This design was run with a modified .lib file in place of the original IHP SG13G2 PDK's. Gate delays, capacitances and power were changed (see the excerpt below), so these are not the results of the original IHP SG13G2. The PDK's .lef, .gds and wire RC files are unchanged.

**config.mk**
```make
export PLATFORM = ihp-sg13g2
export DESIGN_NAME = bus_return_scheduler_flat
export DESIGN_NICKNAME = d
export VERILOG_FILES = /design/src/rtl/bus_return_scheduler_if.sv /design/src/rtl/bus_return_scheduler.sv /design/src/flat_wrapper.sv
export SDC_FILE = /design/constraint.sdc
export NUM_CORES = 1
export LEC_CHECK = 0
export BUFFER_PORTS_ARGS = -buffer_cell sg13g2_buf_4
export CORE_AREA = 25 25 98 136
export CTS_CLUSTER_DIAMETER = 100
export DETAILED_ROUTE_END_ITERATION = 8
export DIE_AREA = 0 0 123 161
export LIB_FILES = /design/modified/sg13g2_stdcell_typ_1p20V_25C.lib
export PLACE_DENSITY = 0.79
export SYNTH_ARGS = -nofsm -noshare
export SYNTH_HDL_FRONTEND = slang
export SYNTH_SLANG_ARGS = --single-unit
```
**constraint.sdc**
```tcl
create_clock -name clk -period 0.8 [get_ports clk]
set_input_delay 0.04 -clock clk [delete_from_list [all_inputs] [get_ports clk]]
set_output_delay 0.04 -clock clk [all_outputs]
set_load 0.02 [all_outputs]
```
**src/rtl/bus_return_scheduler_if.sv**
```systemverilog
// Bundle between the requester ports, the shared memory port and the
// bus_return_scheduler; master is the environment side, slave the scheduler.
interface bus_return_scheduler_if #(
    parameter int num_buses     = 2,
    parameter int num_buses_log = 1,
    parameter int addr_width    = 32
);
    logic [num_buses-1:0]            req;
    logic [num_buses*addr_width-1:0] req_addr;
    logic [num_buses-1:0]            grant;
    logic                            mem_req_valid;
    logic [addr_width-1:0]           mem_req_addr;
    logic                            mem_req_ready;
    logic                            mem_resp_valid;
    logic [num_buses_log-1:0]        select;
    logic [num_buses-1:0]            resp_valid;
    logic                            busy;

    modport master (
        output req,
        output req_addr,
        output mem_req_ready,
        output mem_resp_valid,
        input  grant,
        input  mem_req_valid,
        input  mem_req_addr,
        input  select,
        input  resp_valid,
        input  busy
    );

    modport slave (
        input  req,
        input  req_addr,
        input  mem_req_ready,
        input  mem_resp_valid,
        output grant,
        output mem_req_valid,
        output mem_req_addr,
        output select,
        output resp_valid,
        output busy
    );
endinterface

```
**src/rtl/bus_return_scheduler.sv**
```systemverilog
// Shares one read port among num_buses requesters, one request in flight.
// Define BUS_SCHED_ROUND_ROBIN_EN for round-robin instead of fixed priority.
module bus_return_scheduler #(
    parameter int num_buses     = 2,
    parameter int num_buses_log = 1,
    parameter int addr_width    = 32
) (
    input logic                   clk,
    input logic                   rst,
    bus_return_scheduler_if.slave bus
);

    typedef enum logic [1:0] {
        IDLE,
        ISSUE,
        WAIT
    } state_t;

    state_t                   state;
    state_t                   state_nxt;
    logic [num_buses_log-1:0] owner;
    logic [num_buses_log-1:0] win;
    logic [num_buses-1:0]     win_oh;
    logic [num_buses-1:0]     owner_oh;
    logic [num_buses-1:0]     grant_q;
    logic [addr_width-1:0]    addr_q;
    logic                     any_req;
    logic                     take;

    assign any_req  = |bus.req;
    assign take     = (state == IDLE) && any_req;
    assign win_oh   = num_buses'(1) << win;
    assign owner_oh = num_buses'(1) << owner;

`ifdef BUS_SCHED_ROUND_ROBIN_EN
    logic [num_buses_log-1:0] rr_ptr;
    int                       rr_idx;
    logic                     rr_found;

    // Search starts just past the last winner and wraps.
    always_comb begin
        win      = '0;
        rr_idx   = 0;
        rr_found = 1'b0;
        for (int k = 1; k <= num_buses; k++) begin
            rr_idx = (int'(rr_ptr) + k) % num_buses;
            if (!rr_found && bus.req[rr_idx]) begin
                rr_found = 1'b1;
                win      = num_buses_log'(rr_idx);
            end
        end
    end

    always_ff @(posedge clk) begin
        if (rst) begin
            rr_ptr <= num_buses_log'(num_buses - 1);
        end else if (take) begin
            rr_ptr <= win;
        end
    end
`else
    always_comb begin
        win = '0;
        for (int i = num_buses - 1; i >= 0; i--) begin
            if (bus.req[i]) begin
                win = num_buses_log'(i);
            end
        end
    end
`endif

    always_ff @(posedge clk) begin
        if (rst) begin
            state <= IDLE;
        end else begin
            state <= state_nxt;
        end
    end

    always_comb begin
        state_nxt = state;
        unique case (state)
            IDLE:    if (any_req) state_nxt = ISSUE;
            ISSUE:   if (bus.mem_req_ready) state_nxt = WAIT;
            WAIT:    if (bus.mem_resp_valid) state_nxt = IDLE;
            default: state_nxt = IDLE;
        endcase
    end

    // Owner and address are captured once at acceptance and held.
    always_ff @(posedge clk) begin
        if (rst) begin
            grant_q <= '0;
            owner   <= '0;
            addr_q  <= '0;
        end else begin
            grant_q <= take ? win_oh : '0;
            if (take) begin
                owner  <= win;
                addr_q <= bus.req_addr[win*addr_width +: addr_width];
            end
        end
    end

    assign bus.grant         = grant_q;
    assign bus.mem_req_valid = (state == ISSUE);
    assign bus.mem_req_addr  = addr_q;
    assign bus.select        = owner;
    assign bus.busy          = (state != IDLE);
    assign bus.resp_valid    = (state == WAIT && bus.mem_resp_valid)
                               ? owner_oh : '0;

endmodule

```
**src/flat_wrapper.sv**
```systemverilog
// flat-port wrapper written by rule: the top's interface ports become plain ports
module bus_return_scheduler_flat 
#(
    parameter int num_buses     = 2,
    parameter int num_buses_log = 1,
    parameter int addr_width    = 32
)
  (clk, rst, bus_req, bus_req_addr, bus_mem_req_ready, bus_mem_resp_valid, bus_grant, bus_mem_req_valid, bus_mem_req_addr, bus_select, bus_resp_valid, bus_busy);
  bus_return_scheduler_if #(.num_buses(num_buses), .num_buses_log(num_buses_log), .addr_width(addr_width)) bus_i ();
  input logic clk;
  input logic rst;
  input wire logic [$bits(bus_i.req)-1:0] bus_req;
  input wire logic [$bits(bus_i.req_addr)-1:0] bus_req_addr;
  input wire logic [$bits(bus_i.mem_req_ready)-1:0] bus_mem_req_ready;
  input wire logic [$bits(bus_i.mem_resp_valid)-1:0] bus_mem_resp_valid;
  output wire logic [$bits(bus_i.grant)-1:0] bus_grant;
  output wire logic [$bits(bus_i.mem_req_valid)-1:0] bus_mem_req_valid;
  output wire logic [$bits(bus_i.mem_req_addr)-1:0] bus_mem_req_addr;
  output wire logic [$bits(bus_i.select)-1:0] bus_select;
  output wire logic [$bits(bus_i.resp_valid)-1:0] bus_resp_valid;
  output wire logic [$bits(bus_i.busy)-1:0] bus_busy;
  assign bus_i.req = bus_req;
  assign bus_i.req_addr = bus_req_addr;
  assign bus_i.mem_req_ready = bus_mem_req_ready;
  assign bus_i.mem_resp_valid = bus_mem_resp_valid;
  assign bus_grant = bus_i.grant;
  assign bus_mem_req_valid = bus_i.mem_req_valid;
  assign bus_mem_req_addr = bus_i.mem_req_addr;
  assign bus_select = bus_i.select;
  assign bus_resp_valid = bus_i.resp_valid;
  assign bus_busy = bus_i.busy;
  bus_return_scheduler #(.num_buses(num_buses), .num_buses_log(num_buses_log), .addr_width(addr_width)) u_core (.clk(clk), .rst(rst), .bus(bus_i));
endmodule
```
**ihp-sg13g2_excerpts/config.mk**
```make
# Excerpt of ihp-sg13g2/config.mk
# A value set with ?= is a default, which the design's own settings replace.
export DONT_USE_CELLS += \
sg13g2_lgcp_1 \
sg13g2_sighold \
sg13g2_slgcp_1 \
sg13g2_dfrbp_2
export MIN_ROUTING_LAYER    ?= Metal2
export MAX_ROUTING_LAYER    ?= Metal5
```
**ihp-sg13g2_excerpts/tech.lef**
```lef
# Excerpt of ihp-sg13g2/lef/sg13g2_tech.lef
LAYER Metal2
  TYPE ROUTING ;
  DIRECTION VERTICAL ;
  PITCH 0.48 ;
  WIDTH 0.20 ;
END Metal2
LAYER Metal3
  TYPE ROUTING ;
  DIRECTION HORIZONTAL ;
  PITCH 0.42 ;
  WIDTH 0.20 ;
END Metal3
LAYER Metal4
  TYPE ROUTING ;
  DIRECTION VERTICAL ;
  PITCH 0.48 ;
  WIDTH 0.20 ;
END Metal4
LAYER Metal5
  TYPE ROUTING ;
  DIRECTION HORIZONTAL ;
  PITCH 0.42 ;
  WIDTH 0.20 ;
END Metal5
# Excerpt of ihp-sg13g2/lef/sg13g2_stdcell.lef
SITE CoreSite
  CLASS CORE ;
  SIZE 0.48 BY 3.78 ;
END CoreSite
```
**ihp-sg13g2_excerpts/setRC.tcl**
```tcl
# Excerpt of ihp-sg13g2/setRC.tcl
# Resistance in kohm and capacitance in pF, per um of wire. Final timing uses extracted values instead.
set_layer_rc -layer Metal2 -resistance 2.53519E-03 -capacitance 1.69121E-04
set_layer_rc -layer Metal3 -resistance 1.54329E-03 -capacitance 1.82832E-04
set_layer_rc -layer Metal4 -resistance 6.31424E-04 -capacitance 1.66454E-04
set_layer_rc -layer Metal5 -resistance 6.84051E-04 -capacitance 8.57431E-05
set_wire_rc -signal -resistance 2.07259E-03 -capacitance 1.73072E-04
set_wire_rc -clock -resistance 2.48603E-03 -capacitance 1.44812E-04
```
**ihp-sg13g2_excerpts/modified/cells.lib**
```liberty
/* Modified .lib (not the original IHP SG13G2 values) */
/* An excerpt, not the whole library; the values are the modified ones that the flow read. It holds,
   for a selection of cell families, the type with the most instances after synthesis (run 1). It
   also covers part of the worst setup path after layout (run 1). Some of that path's arcs have
   their delay table, with only the index points near the path's slews and loads. The other tables
   are samples, cut to their first index points. Other cells, attributes and tables are omitted. */
/* /design/modified/sg13g2_stdcell_typ_1p20V_25C.lib (modified) */
library (sg13g2_stdcell_typ_1p20V_25C) {
  delay_model : table_lookup;
  capacitive_load_unit (1,pf);
  leakage_power_unit : "1pW";
  time_unit : "1ns";
  voltage_unit : "1V";
  nom_voltage : 1.2;
  power_lut_template (POWER_7x7ds1) {
    variable_1 : input_transition_time;
    variable_2 : total_output_net_capacitance;
  }
  lu_table_template (TIMING_DELAY_7x7ds1) {
    variable_1 : input_net_transition;
    variable_2 : total_output_net_capacitance;
  }
  power_lut_template (passive_POWER_7x1ds1) {
    variable_1 : input_transition_time;
  }
  cell (sg13g2_a21oi_1) {
    area : 9.072;
    cell_leakage_power : 152.254;
    pin (Y) {
      direction : "output";
      function : "!((A1*A2)+B1)";
      timing () {
        related_pin : "A1";
        timing_sense : negative_unate;
        timing_type : combinational;
        cell_rise (TIMING_DELAY_7x7ds1) {
          index_1 ("0.0186, 0.0966, 0.174");
          index_2 ("0.001, 0.0234");
          values ( \
            "0.0290843, 0.110796", \
            "0.0450416, 0.13092", \
            "0.0537767, 0.14784" \
          );
        }
      }
      internal_power () {
        related_pin : "B1";
        rise_power (POWER_7x7ds1) {
          index_1 ("0.0186, 0.0966");
          index_2 ("0.001, 0.0234, 0.039");
          values ( \
            "0.00348355, 0.00417859, 0.00411448", \
            "0.00339122, 0.00379202, 0.00386662" \
          );
        }
      }
    }
    pin (A1) {
      direction : "input";
      capacitance : 0.00334545;
      rise_capacitance : 0.00331437;
      fall_capacitance : 0.00337653;
    }
    pin (A2) {
      direction : "input";
      capacitance : 0.00338493;
      rise_capacitance : 0.00343636;
      fall_capacitance : 0.00333351;
    }
    pin (B1) {
      direction : "input";
      capacitance : 0.0031949;
      rise_capacitance : 0.00327317;
      fall_capacitance : 0.00311665;
    }
  }
  cell (sg13g2_and3_1) {
    area : 12.7008;
    cell_leakage_power : 140.796;
    pin (X) {
      direction : "output";
      function : "(A*B*C)";
      timing () {
        related_pin : "A";
        timing_sense : positive_unate;
        timing_type : combinational;
        cell_rise (TIMING_DELAY_7x7ds1) {
          index_1 ("0.0186, 0.0966");
          index_2 ("0.001, 0.0234");
          values ( \
            "0.0494452, 0.0910294", \
            "0.066935, 0.1088" \
          );
        }
      }
    }
    pin (A) {
      direction : "input";
      capacitance : 0.00261179;
      rise_capacitance : 0.00260446;
      fall_capacitance : 0.00261911;
    }
    pin (B) {
      direction : "input";
      capacitance : 0.00258984;
      rise_capacitance : 0.00263323;
      fall_capacitance : 0.00254646;
    }
    pin (C) {
      direction : "input";
      capacitance : 0.00259815;
      rise_capacitance : 0.00265391;
      fall_capacitance : 0.0025424;
    }
  }
  cell (sg13g2_buf_1) {
    area : 7.2576;
    cell_leakage_power : 110.317;
    pin (X) {
      direction : "output";
      function : "A";
    }
    pin (A) {
      direction : "input";
      capacitance : 0.0028066;
      rise_capacitance : 0.00284299;
      fall_capacitance : 0.00277022;
    }
  }
  cell (sg13g2_buf_4) {
    area : 14.5152;
    pin (X) {
      direction : "output";
      function : "A";
      timing () {
        related_pin : "A";
        timing_sense : positive_unate;
        timing_type : combinational;
        cell_rise (TIMING_DELAY_7x7ds1) {
          index_1 ("0.0186, 0.0966");
          index_2 ("0.001, 0.0936");
          values ( \
            "0.041809, 0.0864185", \
            "0.0664116, 0.111719" \
          );
        }
      }
    }
    pin (A) {
      direction : "input";
      capacitance : 0.00459067;
      rise_capacitance : 0.00478541;
      fall_capacitance : 0.00439594;
    }
  }
  cell (sg13g2_dfrbpq_1) {
    area : 48.9888;
    cell_leakage_power : 439.044;
    pin (Q) {
      direction : "output";
      function : "IQ";
      timing () {
        related_pin : "CLK";
        timing_sense : non_unate;
        timing_type : rising_edge;
        cell_rise (TIMING_DELAY_7x7ds1) {
          index_1 ("0.0186, 0.0966");
          index_2 ("0.001, 0.0234, 0.039");
          values ( \
            "0.117234, 0.166167, 0.198654", \
            "0.145412, 0.194776, 0.227351" \
          );
        }
      }
    }
    pin (CLK) {
      direction : "input";
      capacitance : 0.00276968;
      rise_capacitance : 0.00296935;
      fall_capacitance : 0.00253673;
      internal_power () {
        rise_power (passive_POWER_7x1ds1) {
          index_1 ("0.0186, 0.0966, 0.174");
          values ( \
            "0.0178958, 0.01727, 0.0173128" \
          );
        }
      }
    }
    pin (D) {
      direction : "input";
      capacitance : 0.00141962;
      rise_capacitance : 0.00140953;
      fall_capacitance : 0.00142972;
    }
    pin (RESET_B) {
      direction : "input";
      capacitance : 0.00508666;
      rise_capacitance : 0.00509659;
      fall_capacitance : 0.00507838;
    }
    ff (IQ,IQN) {
      clear : "RESET_B'";
      clocked_on : "CLK";
      next_state : "D";
    }
  }
  cell (sg13g2_inv_1) {
    area : 5.4432;
    cell_leakage_power : 97.0249;
    pin (Y) {
      direction : "output";
      function : "!(A)";
      timing () {
        related_pin : "A";
        timing_sense : negative_unate;
        timing_type : combinational;
        cell_rise (TIMING_DELAY_7x7ds1) {
          index_1 ("0.0186, 0.0966");
          index_2 ("0.001, 0.0234, 0.039");
          values ( \
            "0.0187139, 0.0772562, 0.116605", \
            "0.0362484, 0.115915, 0.156831" \
          );
        }
      }
    }
    pin (A) {
      direction : "input";
      capacitance : 0.0028101;
      rise_capacitance : 0.00286082;
      fall_capacitance : 0.0027594;
    }
  }
  cell (sg13g2_nand2_1) {
    area : 7.2576;
    cell_leakage_power : 67.4338;
    pin (Y) {
      direction : "output";
      function : "!(A*B)";
      timing () {
        related_pin : "B";
        timing_sense : negative_unate;
        timing_type : combinational;
        cell_fall (TIMING_DELAY_7x7ds1) {
          index_1 ("0.0966, 0.174");
          index_2 ("0.001, 0.0234");
          values ( \
            "0.0441739, 0.122144", \
            "0.0547387, 0.145306" \
          );
        }
      }
      internal_power () {
        related_pin : "B";
        rise_power (POWER_7x7ds1) {
          index_1 ("0.0186, 0.0966, 0.174");
          index_2 ("0.001, 0.0234, 0.039");
          values ( \
            "0.00178388, 0.0019188, 0.00189623", \
            "0.00164437, 0.00179431, 0.00179907", \
            "0.00175076, 0.00173792, 0.00177185" \
          );
        }
      }
    }
    pin (A) {
      direction : "input";
      capacitance : 0.00253962;
      rise_capacitance : 0.00257632;
      fall_capacitance : 0.00250291;
    }
    pin (B) {
      direction : "input";
      capacitance : 0.00262075;
      rise_capacitance : 0.00272451;
      fall_capacitance : 0.00251698;
    }
  }
  cell (sg13g2_nor2b_1) {
    area : 9.072;
    cell_leakage_power : 113.324;
    pin (Y) {
      direction : "output";
      function : "!(A+!B_N)";
      timing () {
        related_pin : "B_N";
        timing_sense : positive_unate;
        timing_type : combinational;
        cell_rise (TIMING_DELAY_7x7ds1) {
          index_1 ("0.0186, 0.0966, 0.174");
          index_2 ("0.001, 0.0234");
          values ( \
            "0.0675772, 0.191007", \
            "0.0991033, 0.222766", \
            "0.11937, 0.243202" \
          );
        }
      }
    }
    pin (A) {
      direction : "input";
      capacitance : 0.00289425;
      rise_capacitance : 0.00296741;
      fall_capacitance : 0.00282108;
    }
    pin (B_N) {
      direction : "input";
      capacitance : 0.00224327;
      rise_capacitance : 0.00227317;
      fall_capacitance : 0.00221338;
    }
  }
  cell (sg13g2_or3_2) {
    area : 14.5152;
    cell_leakage_power : 226.612;
    pin (X) {
      direction : "output";
      function : "(A+B+C)";
      timing () {
        related_pin : "A";
        timing_sense : positive_unate;
        timing_type : combinational;
        cell_rise (TIMING_DELAY_7x7ds1) {
          index_1 ("0.0186, 0.0966, 0.174");
          index_2 ("0.001, 0.0468, 0.078");
          values ( \
            "0.0424472, 0.0844318, 0.10947", \
            "0.0673996, 0.109787, 0.134753", \
            "0.0852771, 0.128821, 0.153714" \
          );
        }
      }
    }
    pin (A) {
      direction : "input";
      capacitance : 0.00217198;
      rise_capacitance : 0.00217894;
      fall_capacitance : 0.00216501;
    }
    pin (B) {
      direction : "input";
      capacitance : 0.00211809;
      rise_capacitance : 0.00214732;
      fall_capacitance : 0.00208887;
    }
    pin (C) {
      direction : "input";
      capacitance : 0.00201324;
      rise_capacitance : 0.0020958;
      fall_capacitance : 0.00193067;
    }
  }
  cell (sg13g2_tiehi) {
    area : 7.2576;
    cell_leakage_power : 51.0982;
    pin (L_HI) {
      direction : "output";
      function : "1";
    }
  }
}
```
Results with the modified .lib:
**Word-level counts from Yosys, hierarchy flattened**

Cells that the tools add are included.

- Equality and inequality tests: 5
- Shift operators: 3
- Multiplexer cells: 7
- Bitwise gates (word level): 1
- Reductions and logical operators: 7

Operators by type and width:

| kind | number |
|---|---|
| variable part select 64 x 7 -> 32 bit | 1 |
| two-way mux 2 bit | 4 |
| one-hot mux 2 bit (3 select lines) | 1 |
| != test 2 bit (second input constant) | 2 |
| OR reduction 2 bit | 2 |
| << shifter 1 x 1 -> 2 bit (first input constant) | 2 |
| AND reduction 3 bit | 1 |
| == test 2 x 1 -> 1 bit (second input constant) | 1 |
| == test 2 bit (second input constant) | 1 |
| logical AND 1 bit | 2 |
| zero test 2 bit | 1 |
| two-way mux 1 bit | 2 |
| != test 2 x 1 -> 1 bit (second input constant) | 1 |
| nonzero test 2 bit | 1 |
| NOT 1 bit | 1 |

- Register bits: 37
- Input bits: 70
- Logic and storage cells: 27

**Longest topological paths before layout**

Gate-level depths: netlist (run 1).

- Depth in word-level cells: 4
- Gate-level depth with buffers: 5
- Mapped depth without buffers: 3

**Worst setup path before layout (run 1)**

No wires, ideal clock.

- Path kind: reg-to-reg
- Start: reg u_core.state[1]
- End: reg u_core.addr_q[0] (netlist: u_core.bus.mem_req_addr[0])
- Setup time: 0.087 ns
- Data arrival time: 0.443 ns
- Data required time: 0.713 ns
- Path slack: 0.270 ns
- Cell stages (with the launch flop): 5
- Path buffers: 1
- Clock period less this slack: 0.530 ns
- Cell sequence: dfrbpq_1 nor2_2 a21oi_2 buf_8 a21o_1

- Longest elaborated chain between the ends: 2

Ends and longest elaborated chain:

| element | line | source |
|---|---|---|
| start, declared | bus_return_scheduler.sv:19 | `state_t state;` |
| start signal, assigned | bus_return_scheduler.sv:76 | `state <= state_nxt;` |
| zero test 2 bit | bus_return_scheduler.sv:31 | `assign take = (state == IDLE) && any_req;` |
| logical AND 1 bit | bus_return_scheduler.sv:31 |  |
| end signal, assigned | bus_return_scheduler.sv:100 | `addr_q <= bus.req_addr[win*addr_width +: addr_width];` |
| end, declared | bus_return_scheduler.sv:26 | `logic [addr_width-1:0] addr_q;` |

Every way passes these cells.
A chain may end at the register's enable or synchronous reset.

**Worst setup path after layout (run 1)**

- Start: reg u_core.state[1]
- End: out bus_resp_valid[0]

- Longest elaborated chain between the ends: 3

Ends and longest elaborated chain:

| element | line | source |
|---|---|---|
| == test 2 bit | bus_return_scheduler.sv:110 | `assign bus.resp_valid = (state == WAIT && bus.mem_resp_valid)` |
| logical AND 1 bit | bus_return_scheduler.sv:110 |  |
| two-way mux 2 bit | bus_return_scheduler.sv:111 | `? owner_oh : '0;` |
| end, declared | flat_wrapper.sv:20 | `output wire logic [$bits(bus_i.resp_valid)-1:0] bus_resp_valid;` |

Every way passes these cells.

**Cells and area after synthesis (run 1), for the excerpt's cell types**

Instances and area:

| cell type | number | total area (um2) |
|---|---|---|
| dfrbpq_1 | 37 | 1812.6 |
| a21oi_1 | 35 | 317.5 |
| nand2_1 | 33 | 239.5 |
| buf_1 | 9 | 65.3 |
| nor2b_1 | 3 | 27.2 |
| inv_1 | 3 | 16.3 |
| buf_4 | 2 | 29.0 |
| or3_2 | 1 | 14.5 |
| and3_1 | 1 | 12.7 |
| tiehi | 1 | 7.3 |
| other types (12) | 81 | 1014.2 |
| all cells | 206 | 3556.2 |

**Slew, load and delay along the final worst setup path (run 1)**

With extracted wires. A load is pins plus wire; the timer also models wire resistance, so a delay can differ from the table's value at that load.

- Path kind: reg-to-output
- Clock arrival at the launching flip-flop: 0.1253 ns

Arcs:

| cell type | arc | edges | input wire delay (ns) | input transition (ns) | fanout | load (pF) | cell delay (ns) |
|---|---|---|---|---|---|---|---|
| dfrbpq_1 | CLK->Q | rise->rise | 0.0000 | 0.0237 | 6 | 0.0232 | 0.1676 |
| nor2b_1 | B_N->Y | rise->rise | 0.0001 | 0.0753 | 3 | 0.0119 | 0.1506 |
| nand2_1 | B->Y | rise->fall | 0.0001 | 0.1100 | 1 | 0.0035 | 0.0549 |
| nor2_1 | B->Y | fall->rise | 0.0000 | 0.0307 | 1 | 0.0054 | 0.0615 |
| buf_4 | A->X | rise->rise | 0.0000 | 0.0603 | 1 | 0.0260 | 0.0669 |

- Data arrival time: 0.6275 ns
- Data required time: 0.7600 ns
- Path slack: 0.1325 ns

Results with the modified .lib:
==> results of run 1 <==
[sequential cells by signal (all words and copies together) (netlist names)]
register                 cells
u_core.bus.mem_req_addr     32
u_core.bus.grant             2
u_core.state                 2
u_core.bus.select            1
[layout by cell type (no fill, tap or decap), drive strengths merged]
| cell type | count |
|---|---|
| a21o | 32 |
| a21oi | 36 |
| and2 | 1 |
| and3 | 1 |
| buf | 144 |
| dfrbpq | 37 |
| dlygate4sd3 | 1 |
| inv | 6 |
| nand2 | 33 |
| nand2b | 2 |
| nand3b | 32 |
| nor2 | 4 |
| nor2b | 3 |
| nor3 | 1 |
| nor4 | 1 |
| or2 | 1 |
| or3 | 1 |
| tiehi | 37 |
[how the worst max path moves through the flow]
stage                                      start                                        to  cells after the start
floorplan           u_core.state[1]$_SDFFE_PP0P_   u_core.bus.mem_req_addr[0]$_SDFFE_PP0P_                      4
global placement    u_core.state[1]$_SDFFE_PP0P_   u_core.bus.mem_req_addr[0]$_SDFFE_PP0P_                      5
detailed placement  u_core.state[1]$_SDFFE_PP0P_  u_core.bus.mem_req_addr[28]$_SDFFE_PP0P_                      5
CTS                 u_core.state[1]$_SDFFE_PP0P_                         bus_resp_valid[0]                      4
global route        u_core.state[1]$_SDFFE_PP0P_                         bus_resp_valid[0]                      4
finish              u_core.state[1]$_SDFFE_PP0P_                         bus_resp_valid[0]                      4
[layer usage]
layer   vias up  track usage
Metal5        -            0
Metal4        0            0
Metal3       16       0.0823
Metal2      855        0.199
Metal1     1039            -
[worst reg2reg max path, stage by stage (launching register included)]
cell and delay, ps:
dfrbpq_1 160, or3_2 140, buf_4 60, buf_1 80
a21oi_1 60, a21o_1 50
[final cells by class]
type,count,area [µm²]
Clock buffer,9,131
Clock inverter,3,16.3
Fill cell,359,2110
Inverter,3,16.3
Multi-Input combinational cell,148,1530
Sequential cell,37,1810
Tie cell,37,269
Timing Repair Buffer,136,1790
[power groups by stage]
stage,combinational [mW],sequential (mW),clock (mW)
after CTS,0.967,4.44,1.04
after global routing,1.03,4.44,1.13
after detailed placement,0.964,4.46,0
final,0.959,4.43,1.02
after global placement,0.953,4.46,0
after floorplan,0.344,4.52,0
[logic make-up (layout without fill, tap and decap cells)]
logic type,Yosys count,in the layout,share of synthesized area
simple gates,80,80,0.222
flops,37,37,0.510
compound gates,68,68,0.208
buf+inv,20,151,0.0587
other cells,1,37,0.00204
==> impl_metrics.env, run 1 <==
export IMPL_setup_tns_ps=0
export IMPL_period_share=0.834
export IMPL_ys_top_cells_by_count="37 x dfrbpq_1, 35 x a21oi_1, 33 x nand2_1"
export IMPL_holdPathStages=3
export IMPL_crit_family="simple AND/OR/NAND/NOR gates"
export IMPL_rr_worst_depth=5
export IMPL_port_buffers=108
export IMPL_synth_cell_area_um2=3560
export IMPL_grt_overflow=0
export IMPL_drv_cap=0
export IMPL_cp_cell_sequence="nor2b_1, nand2_1, nor2_1, buf_4"
export IMPL_grt_max_degree=9
export IMPL_die_area_um2=19800
export IMPL_drt_iter0_markers=145
export IMPL_drv_fanout=0
export IMPL_first_global_vias=1914
export IMPL_leakage_nw=163
export IMPL_clk_latency_ps=130
export IMPL_status="finished, final reports clean"
export IMPL_wl_per_cell_um=25.9
export IMPL_finalHoldViolCount=0
export IMPL_nets=442
export IMPL_metal2_length_um=6050
export IMPL_cp_start_kind="flip-flop"
export IMPL_nWellTaps=0
export IMPL_finalPower_mw=6.41
export IMPL_highest_layer="Metal4"
export IMPL_maxSlewHeadroom=0.956
export IMPL_synth_seq_cells=37
export IMPL_synth_cell_type_count=22
export IMPL_reg2reg_slack_ps=170
export IMPL_final_util=0.725
export IMPL_min_from="bus_req[0]"
export IMPL_synth_seq_area_share=0.510
export IMPL_slew_violations=0
export IMPL_cts_tree="built"
export IMPL_yosysTopAreaCellShare=0.510
export IMPL_place_ws_ps=176
export IMPL_power_frac_comb=0.150
export IMPL_post_dp_cell_area_um2=5400
export IMPL_antenna_left=0
export IMPL_layout_drive_gt1_share=0.327
export IMPL_clockBufferDepth=2
export IMPL_diodes=0
export IMPL_drc=0
export IMPL_hp_class="input pin to flip-flop"
export IMPL_grt_usage=0.0667
export IMPL_dp_cells=360
export IMPL_gp_congestion=0.538
export IMPL_rr_endpoint="u_core.bus.mem_req_addr[28]$_SDFFE_PP0P_"
export IMPL_num_rows=28
export IMPL_final_area_um2=5560
export IMPL_hold_ws_ps=35.2
export IMPL_syn_area_per_cell_um2=17.3
export IMPL_internal_power_mw=5.56
export IMPL_synth_ff_type="dfrbpq_1"
export IMPL_switching_share=0.132
export IMPL_crit_slowest_cell="dfrbpq_1"
export IMPL_fin_ws_ps=133
export IMPL_reg2reg_from="u_core.state[1]$_SDFFE_PP0P_"
export IMPL_worst_pin_slew_ps=111
export IMPL_cp_num_buf_inv=1
export IMPL_yosys_warnings=1
export IMPL_max_freq_mhz=1500
export IMPL_root_buffer="buf_4"
export IMPL_vias=1910
export IMPL_worst_path_max_fanout=6
export IMPL_crit_type="flip-flop to output port"
export IMPL_powerDensity_nw_per_um2=1150
export IMPL_crit_arrival_ps=630
export IMPL_dpl_hpwl_um=8430
export IMPL_crit_required_ps=760
export IMPL_h_tree_depth=3
export IMPL_synth_largest_area_cell="dfrbpq_1"
export IMPL_io_pins=109
export IMPL_grt_antenna_before_repair=0
export IMPL_cts_setup_buffers=0
export IMPL_synthTopCellsByArea="dfrbpq_1 51%, a21o_1 11%, nand3b_1 11%"
export IMPL_dr_pass1_iters=4
export IMPL_grt_pass1_wl_um=14100
export IMPL_crit_path_max_incr_delay_ps=170
export IMPL_pwr_share_clk=0.159
export IMPL_skew_ps=2.05
export IMPL_area_delta_synth_final_pct=56.4
export IMPL_path_clk_slew_ps=20
export IMPL_switchingPower_mw=0.844
export IMPL_cts_buffers=9
export IMPL_peakVddDrop_mv=20.1
export IMPL_post_synth_top_count_cell="dfrbpq_1"
export IMPL_power_frac_seq=0.692
export IMPL_layout_cells_non_filler=373
export IMPL_initial_core_util=0.464
export IMPL_core_region_area_um2=7670
export IMPL_fin_crit_ps=667
export IMPL_holdPathEnd="u_core.bus.grant[0]$_SDFF_PP0_"
export IMPL_wl_metal3_um=3460
export IMPL_vias_per_cell=5.12
export IMPL_syn_inst=206
export IMPL_clock_sinks=37
export IMPL_rsz0062_at_grt="no"
export IMPL_setup_viol=0
export IMPL_fp_dieH_um=161
export IMPL_wl_metal4_um=133
export IMPL_post_cts_resized=0
export IMPL_wl_um=9650
export IMPL_die_x_um=123
export IMPL_hold_buffers=0
export IMPL_endpoint_kind="output port"
Note: power is estimated with default switching activity, not from simulation.
==> run 2, diff against run 1 <==
--- a/config.mk
+++ b/config.mk
@@ -5,13 +5,14 @@
 export SDC_FILE = /design/constraint.sdc
 export NUM_CORES = 1
 export LEC_CHECK = 0
+export ABC_AREA = 1
 export BUFFER_PORTS_ARGS = -buffer_cell sg13g2_buf_4
 export CORE_AREA = 25 25 98 136
 export CTS_CLUSTER_DIAMETER = 100
 export DETAILED_ROUTE_END_ITERATION = 8
 export DIE_AREA = 0 0 123 161
 export LIB_FILES = /design/modified/sg13g2_stdcell_typ_1p20V_25C.lib
-export PLACE_DENSITY = 0.79
+export PLACE_DENSITY = 0.8
 export SYNTH_ARGS = -nofsm -noshare
 export SYNTH_HDL_FRONTEND = slang
 export SYNTH_SLANG_ARGS = --single-unit
Results with the modified .lib:
==> impl_metrics.env, run 2 <==
export IMPL_final_area_um2=5730
export IMPL_cp_startpoint="u_core.state[0]$_SDFFE_PP0P_"
export IMPL_final_cell_mix="117 x buf_4, 99 x nand2_1, 45 x inv_1, 37 x dfrbpq_1, 37 x tiehi"
export IMPL_hp_class="input pin to flip-flop"
export IMPL_synth_cell_area_um2=3650
export IMPL_hold_ws_ps=58.1
export IMPL_final_util=0.747
export IMPL_synth_cell_type_count=17
export IMPL_min_from="bus_mem_req_ready"
export IMPL_synth_seq_cells=37
export IMPL_cp_cell_sequence="nor2_2, inv_1, nor2_2, buf_2, inv_4, buf_1, buf_1, nand2_1, a21oi_1"
export IMPL_wl_metal4_um=204
export IMPL_gp_congestion=0.525
export IMPL_crit_slowest_cell="dfrbpq_1"
export IMPL_grt_overflow=0
export IMPL_synthXorXnorAreaFrac=0
export IMPL_yosysTopAreaCellShare=0.497
export IMPL_layout_cells_non_filler=446
export IMPL_yosys_warnings=1
export IMPL_crit_arrival_ps=750
export IMPL_fillers=394
export IMPL_crit_required_ps=840
export IMPL_max_freq_mhz=1400
export IMPL_synth_ff_type="dfrbpq_1"
export IMPL_vias=2088
export IMPL_finalHoldViolCount=0
export IMPL_dpl_hpwl_um=8690
export IMPL_port_buffers=108
export IMPL_grt_max_degree=9
export IMPL_nWellTaps=0
export IMPL_synth_comb_area_leader="simple AND/OR/NAND/NOR gates"
export IMPL_peakVddDrop_mv=21.6
export IMPL_dr_pass1_iters=4
export IMPL_clockBufferDepth=2
export IMPL_fin_crit_ps=713
export IMPL_drv_fanout=0
export IMPL_dp_cells=432
export IMPL_grt_usage=0.0720
export IMPL_io_pins=109
export IMPL_synth_mux_area_frac=0
export IMPL_syn_area_per_cell_um2=13.3
export IMPL_maxSlewHeadroom=0.940
export IMPL_skew_ps=1.81
export IMPL_drv_cap=0
export IMPL_worst_path_max_fanout=7
export IMPL_vias_per_cell=4.68
export IMPL_place_ws_ps=70.1
export IMPL_cp_num_buf_inv=5
export IMPL_die_area_um2=19800
export IMPL_cp_start_kind="flip-flop"
export IMPL_core_region_area_um2=7670
export IMPL_setup_tns_ps=0
export IMPL_path_clk_slew_ps=20
export IMPL_clk_latency_ps=130
export IMPL_synth_seq_area_share=0.497
export IMPL_first_global_vias=2144
export IMPL_clock_sinks=37
export IMPL_layout_commonest_cell="buf_4"
export IMPL_powerDensity_nw_per_um2=1160
export IMPL_root_buffer="buf_4"
export IMPL_h_tree_depth=3
export IMPL_wl_metal3_um=3540
export IMPL_cts_buffers=9
export IMPL_fin_ws_ps=86.6
export IMPL_crit_family="buffers and inverters"
export IMPL_largest_reg_flops=32
export IMPL_crit_path_max_incr_delay_ps=170
export IMPL_post_dp_cell_area_um2=5560
export IMPL_syn_inst=274
export IMPL_synthTopCellsByArea="dfrbpq_1 50%, nand2_1 20%, o21ai_1 8.7%"
export IMPL_grt_antenna_before_repair=0
export IMPL_num_rows=28
export IMPL_leakage_nw=147
export IMPL_diodes=0
export IMPL_slew_violations=0
export IMPL_grt_pass1_wl_um=15300
export IMPL_fp_dieH_um=161
export IMPL_layout_drive_gt1_share=0.283
export IMPL_cts_tree="built"
export IMPL_synth_compound_area_share=0.167
export IMPL_status="finished, final reports clean"
export IMPL_finalPower_mw=6.64
export IMPL_synth_simple_area_share=0.229
export IMPL_nets=515
export IMPL_die_x_um=123
export IMPL_wl_per_cell_um=22.4
export IMPL_metal2_length_um=6230
export IMPL_post_synth_top_count_cell="nand2_1"
export IMPL_area_delta_synth_final_pct=57.2
export IMPL_drt_iter0_markers=137
export IMPL_initial_core_util=0.475
export IMPL_drc=0
export IMPL_crit_type="flip-flop to flip-flop"
export IMPL_endpoint_kind="flip-flop"
export IMPL_ys_top_cells_by_count="99 x nand2_1, 42 x inv_1, 37 x dfrbpq_1"
export IMPL_reg2reg_from="u_core.state[0]$_SDFFE_PP0P_"
export IMPL_worst_pin_slew_ps=151
export IMPL_rsz0062_at_grt="no"
export IMPL_synth_largest_area_cell="dfrbpq_1"
export IMPL_setup_viol=0
export IMPL_period_share=0.892
export IMPL_antenna_left=0
export IMPL_wl_um=9970
[run 2: cell count changes after synthesis, sizes merged, moves of 2 or more]
cell / change
nand2: +66
nand3b: -30
inv: +40
a21o: -32
nor2b: -3
nand2b: -2
nand3: +2
o21ai: +35
a21oi: -4
[run 2: final cells by class]
type                    instances  area (µm²)  share of cell area
repair buffers                140        1820               0.317
flip-flops and latches         37        1810               0.316
multi-input cells             177        1450               0.252
tie cells                      37         269              0.0469
inverters                      43         240              0.0418
clock buffers                   9         131              0.0228
clock inverters                 3        16.3             0.00285
[run 2: power breakdown]
| group | switching, mW | internal, mW |
|---|---|---|
| combinational | 0.495 | 0.643 |
| sequential | 0.0673 | 4.41 |
| clock | 0.432 | 0.589 |
[run 2: logic make-up after synthesis]
| kind of cell | after synthesis |
|---|---|
| compound gates | 67 |
| buf+inv | 59 |
| flops | 37 |
| other cells | 1 |
| simple gates | 110 |
[run 2: what timing repair did]
item / 4_1_cts / 5_1_grt
setup buffers: 0 / 1
gates resized for setup: 0 / 1
setup endpoints to repair: 0 / 16
hold endpoints to repair: 1 / 0
hold buffers: 1 / 0
[run 2: path summary, 6_finish.rpt]
| path | endpoint | slack, ps | depth (start not counted) |
|---|---|---|---|
| setup / recovery | u_core.bus.mem_req_addr[5]$_SDFFE_PP0P_ | 90 | 9 |
| hold reg to reg | u_core.bus.mem_req_addr[19]$_SDFFE_PP0P_ | 210 | 2 |
| setup reg to reg | u_core.bus.mem_req_addr[5]$_SDFFE_PP0P_ | 90 | 9 |
| hold / removal | u_core.state[0]$_SDFFE_PP0P_ | 60 | 3 |
[run 2: metal layers]
metal	GRT usage	vias up	share of wire
Metal2	0.212	872	0.62
Metal5	0	-	0
Metal3	0.0911	26	0.36
Metal4	0	0	0.020
Metal1	-	1190	-
[run 2: worst min-delay path, cell delays in order]
cell      delay, ps
buf_4            40
nand3b_1         50
a21oi_1          40
==> run 3, diff against run 2 <==
--- a/config.mk
+++ b/config.mk
@@ -11,6 +11,7 @@
 export CTS_CLUSTER_DIAMETER = 100
 export DETAILED_ROUTE_END_ITERATION = 8
 export DIE_AREA = 0 0 123 161
+export GPL_TIMING_DRIVEN = 0
 export LIB_FILES = /design/modified/sg13g2_stdcell_typ_1p20V_25C.lib
 export PLACE_DENSITY = 0.8
 export SYNTH_ARGS = -nofsm -noshare
Results with the modified .lib:
==> impl_metrics.env, run 3 (synthesis results as in run 2) <==
export IMPL_status="finished, final reports clean"
export IMPL_worst_path_max_fanout=8
export IMPL_h_tree_depth=3
export IMPL_holdPathStages=5
export IMPL_wl_metal4_um=152
export IMPL_skew_ps=2.22
export IMPL_leakage_nw=147
export IMPL_fin_crit_ps=720
export IMPL_power_frac_comb=0.179
export IMPL_reg2reg_slack_ps=80
export IMPL_drt_iter0_markers=150
export IMPL_grt_pass1_wl_um=16100
export IMPL_switchingPower_mw=1.03
export IMPL_cts_tree="built"
export IMPL_crit_required_ps=830
export IMPL_fin_ws_ps=80.0
export IMPL_vias_per_cell=4.95
export IMPL_core_region_area_um2=7670
export IMPL_nWellTaps=0
export IMPL_internal_power_mw=5.69
export IMPL_final_cell_mix="120 x buf_4, 99 x nand2_1, 45 x inv_1, 37 x tiehi, 36 x dfrbpq_1"
export IMPL_clock_sinks=37
export IMPL_port_buffers=108
export IMPL_num_rows=28
export IMPL_grt_usage=0.0740
export IMPL_period_share=0.900
export IMPL_dr_pass1_iters=4
export IMPL_grt_overflow=0
export IMPL_first_global_vias=2223
export IMPL_wl_um=10500
export IMPL_min_from="bus_req_addr[0]"
export IMPL_finalHoldViolCount=0
export IMPL_slew_violations=0
export IMPL_area_delta_synth_final_pct=59.0
export IMPL_maxSlewHeadroom=0.926
export IMPL_layout_drive_gt1_share=0.294
export IMPL_cp_start_kind="flip-flop"
export IMPL_rr_endpoint="u_core.bus.mem_req_addr[10]$_SDFFE_PP0P_"
export IMPL_clockBufferDepth=2
export IMPL_drv_fanout=0
export IMPL_endpoint_kind="flip-flop"
export IMPL_peakVddDrop_mv=9.67
export IMPL_hp_class="input pin to flip-flop"
export IMPL_finalPower_mw=6.72
export IMPL_nets=518
export IMPL_pwr_share_clk=0.154
export IMPL_grt_max_degree=9
export IMPL_wl_metal3_um=3780
export IMPL_holdPathEnd="u_core.bus.mem_req_addr[0]$_SDFFE_PP0P_"
export IMPL_dpl_hpwl_um=8930
export IMPL_place_ws_ps=-20.3
export IMPL_crit_type="flip-flop to flip-flop"
export IMPL_rr_worst_depth=9
export IMPL_wl_per_cell_um=23.3
export IMPL_fp_dieH_um=161
export IMPL_diodes=0
export IMPL_vias=2224
export IMPL_antenna_left=0
export IMPL_die_x_um=123
export IMPL_gp_congestion=0.535
export IMPL_powerDensity_nw_per_um2=1160
export IMPL_crit_arrival_ps=750
export IMPL_io_pins=109
export IMPL_grt_antenna_before_repair=0
export IMPL_die_area_um2=19800
export IMPL_reg2reg_from="u_core.state[0]$_SDFFE_PP0P_"
export IMPL_worst_pin_slew_ps=185
export IMPL_clk_latency_ps=130
export IMPL_power_frac_seq=0.666
export IMPL_setup_viol=0
export IMPL_path_clk_slew_ps=20
export IMPL_switching_share=0.153
export IMPL_layout_commonest_cell="buf_4"
export IMPL_drc=0
export IMPL_cts_buffers=9
export IMPL_root_buffer="buf_4"
export IMPL_metal2_length_um=6530
export IMPL_initial_core_util=0.475
export IMPL_largest_reg_flops=32
export IMPL_max_freq_mhz=1390
export IMPL_drv_cap=0
==> run 3: cell count changes in the layout (fill, tap and decap cells not counted), sizes merged <==
cell / before / now
buf: 148 / 151
==> run 3: worst max path at each step <==
stage                                       startpoint  slack (ps)  depth (start not counted)                                        to
after floorplan           u_core.state[0]$_SDFFE_PP0P_         110                          6  u_core.bus.mem_req_addr[15]$_SDFFE_PP0P_
after global placement    u_core.state[0]$_SDFFE_PP0P_          60                          6  u_core.bus.mem_req_addr[15]$_SDFFE_PP0P_
after detailed placement  u_core.state[0]$_SDFFE_PP0P_         -20                          7  u_core.bus.mem_req_addr[13]$_SDFFE_PP0P_
after CTS                 u_core.state[0]$_SDFFE_PP0P_          40                          8  u_core.bus.mem_req_addr[13]$_SDFFE_PP0P_
after global routing      u_core.state[0]$_SDFFE_PP0P_          -2                          9  u_core.bus.mem_req_addr[30]$_SDFFE_PP0P_
final                     u_core.state[0]$_SDFFE_PP0P_          80                          9  u_core.bus.mem_req_addr[10]$_SDFFE_PP0P_
==> run 3: worst max-delay path, stage by stage (launching register included) <==
cell and delay, ps:
dfrbpq_2 160, nor2_2 40, inv_1 50, nor2_2 40
buf_8 50, inv_4 40, buf_4 50, buf_1 90
nand2_1 50, a21oi_1 50
==> run 3: metal layers <==
metal,track usage,vias up,part of all wire
Metal1,-,1198,-
Metal2,0.220,987,0.62
Metal3,0.0917,39,0.36
Metal4,0,0,0.015
Metal5,0,-,0
==> run 3: power by group through the flow <==
| stage | sequential (mW) | clock [mW] | combinational [mW] |
|---|---|---|---|
| 2_1_floorplan | 4.57 | 0 | 0.408 |
| 3_3_place_gp | 4.50 | 0 | 1.11 |
| 3_5_place_dp | 4.50 | 0 | 1.16 |
| 4_1_cts | 4.48 | 1.05 | 1.19 |
| 5_1_grt | 4.49 | 1.14 | 1.31 |
| 6_report | 4.48 | 1.04 | 1.20 |
==> run 3: area by class of cell <==
cell class / count / area (µm²)
Buffer: 16 / 143
Clock buffer: 9 / 131
Clock inverter: 3 / 16.3
Fill cell: 381 / 1880
Inverter: 43 / 240
Multi-Input combinational cell: 177 / 1450
Sequential cell: 37 / 1810
Tie cell: 37 / 269
Timing Repair Buffer: 127 / 1740
==> run 3: stage by stage <==
stage	cell area, µm²	utilization	hold WS, ps	TNS, ps	std cells
3_3_place_gp	5470	0.714	135	0	418
2_1_floorplan	3910	-	76.4	0	310
3_5_place_dp	5590	0.729	137	-216	434
5_1_grt	5800	0.755	62.6	-1.69	449
4_1_cts	5770	0.752	1.50	0	448
6_report	5800	0.755	73.1	0	449
==> run 3: timing repair <==
action / CTS / global route
setup buffers: 2 / 0
resized for setup: 0 / 5
endpoints found under the setup margin: 25 / 26
hold buffers: 0 / 1
endpoints found under the hold margin: 0 / 1
pin swaps: 1 / 1
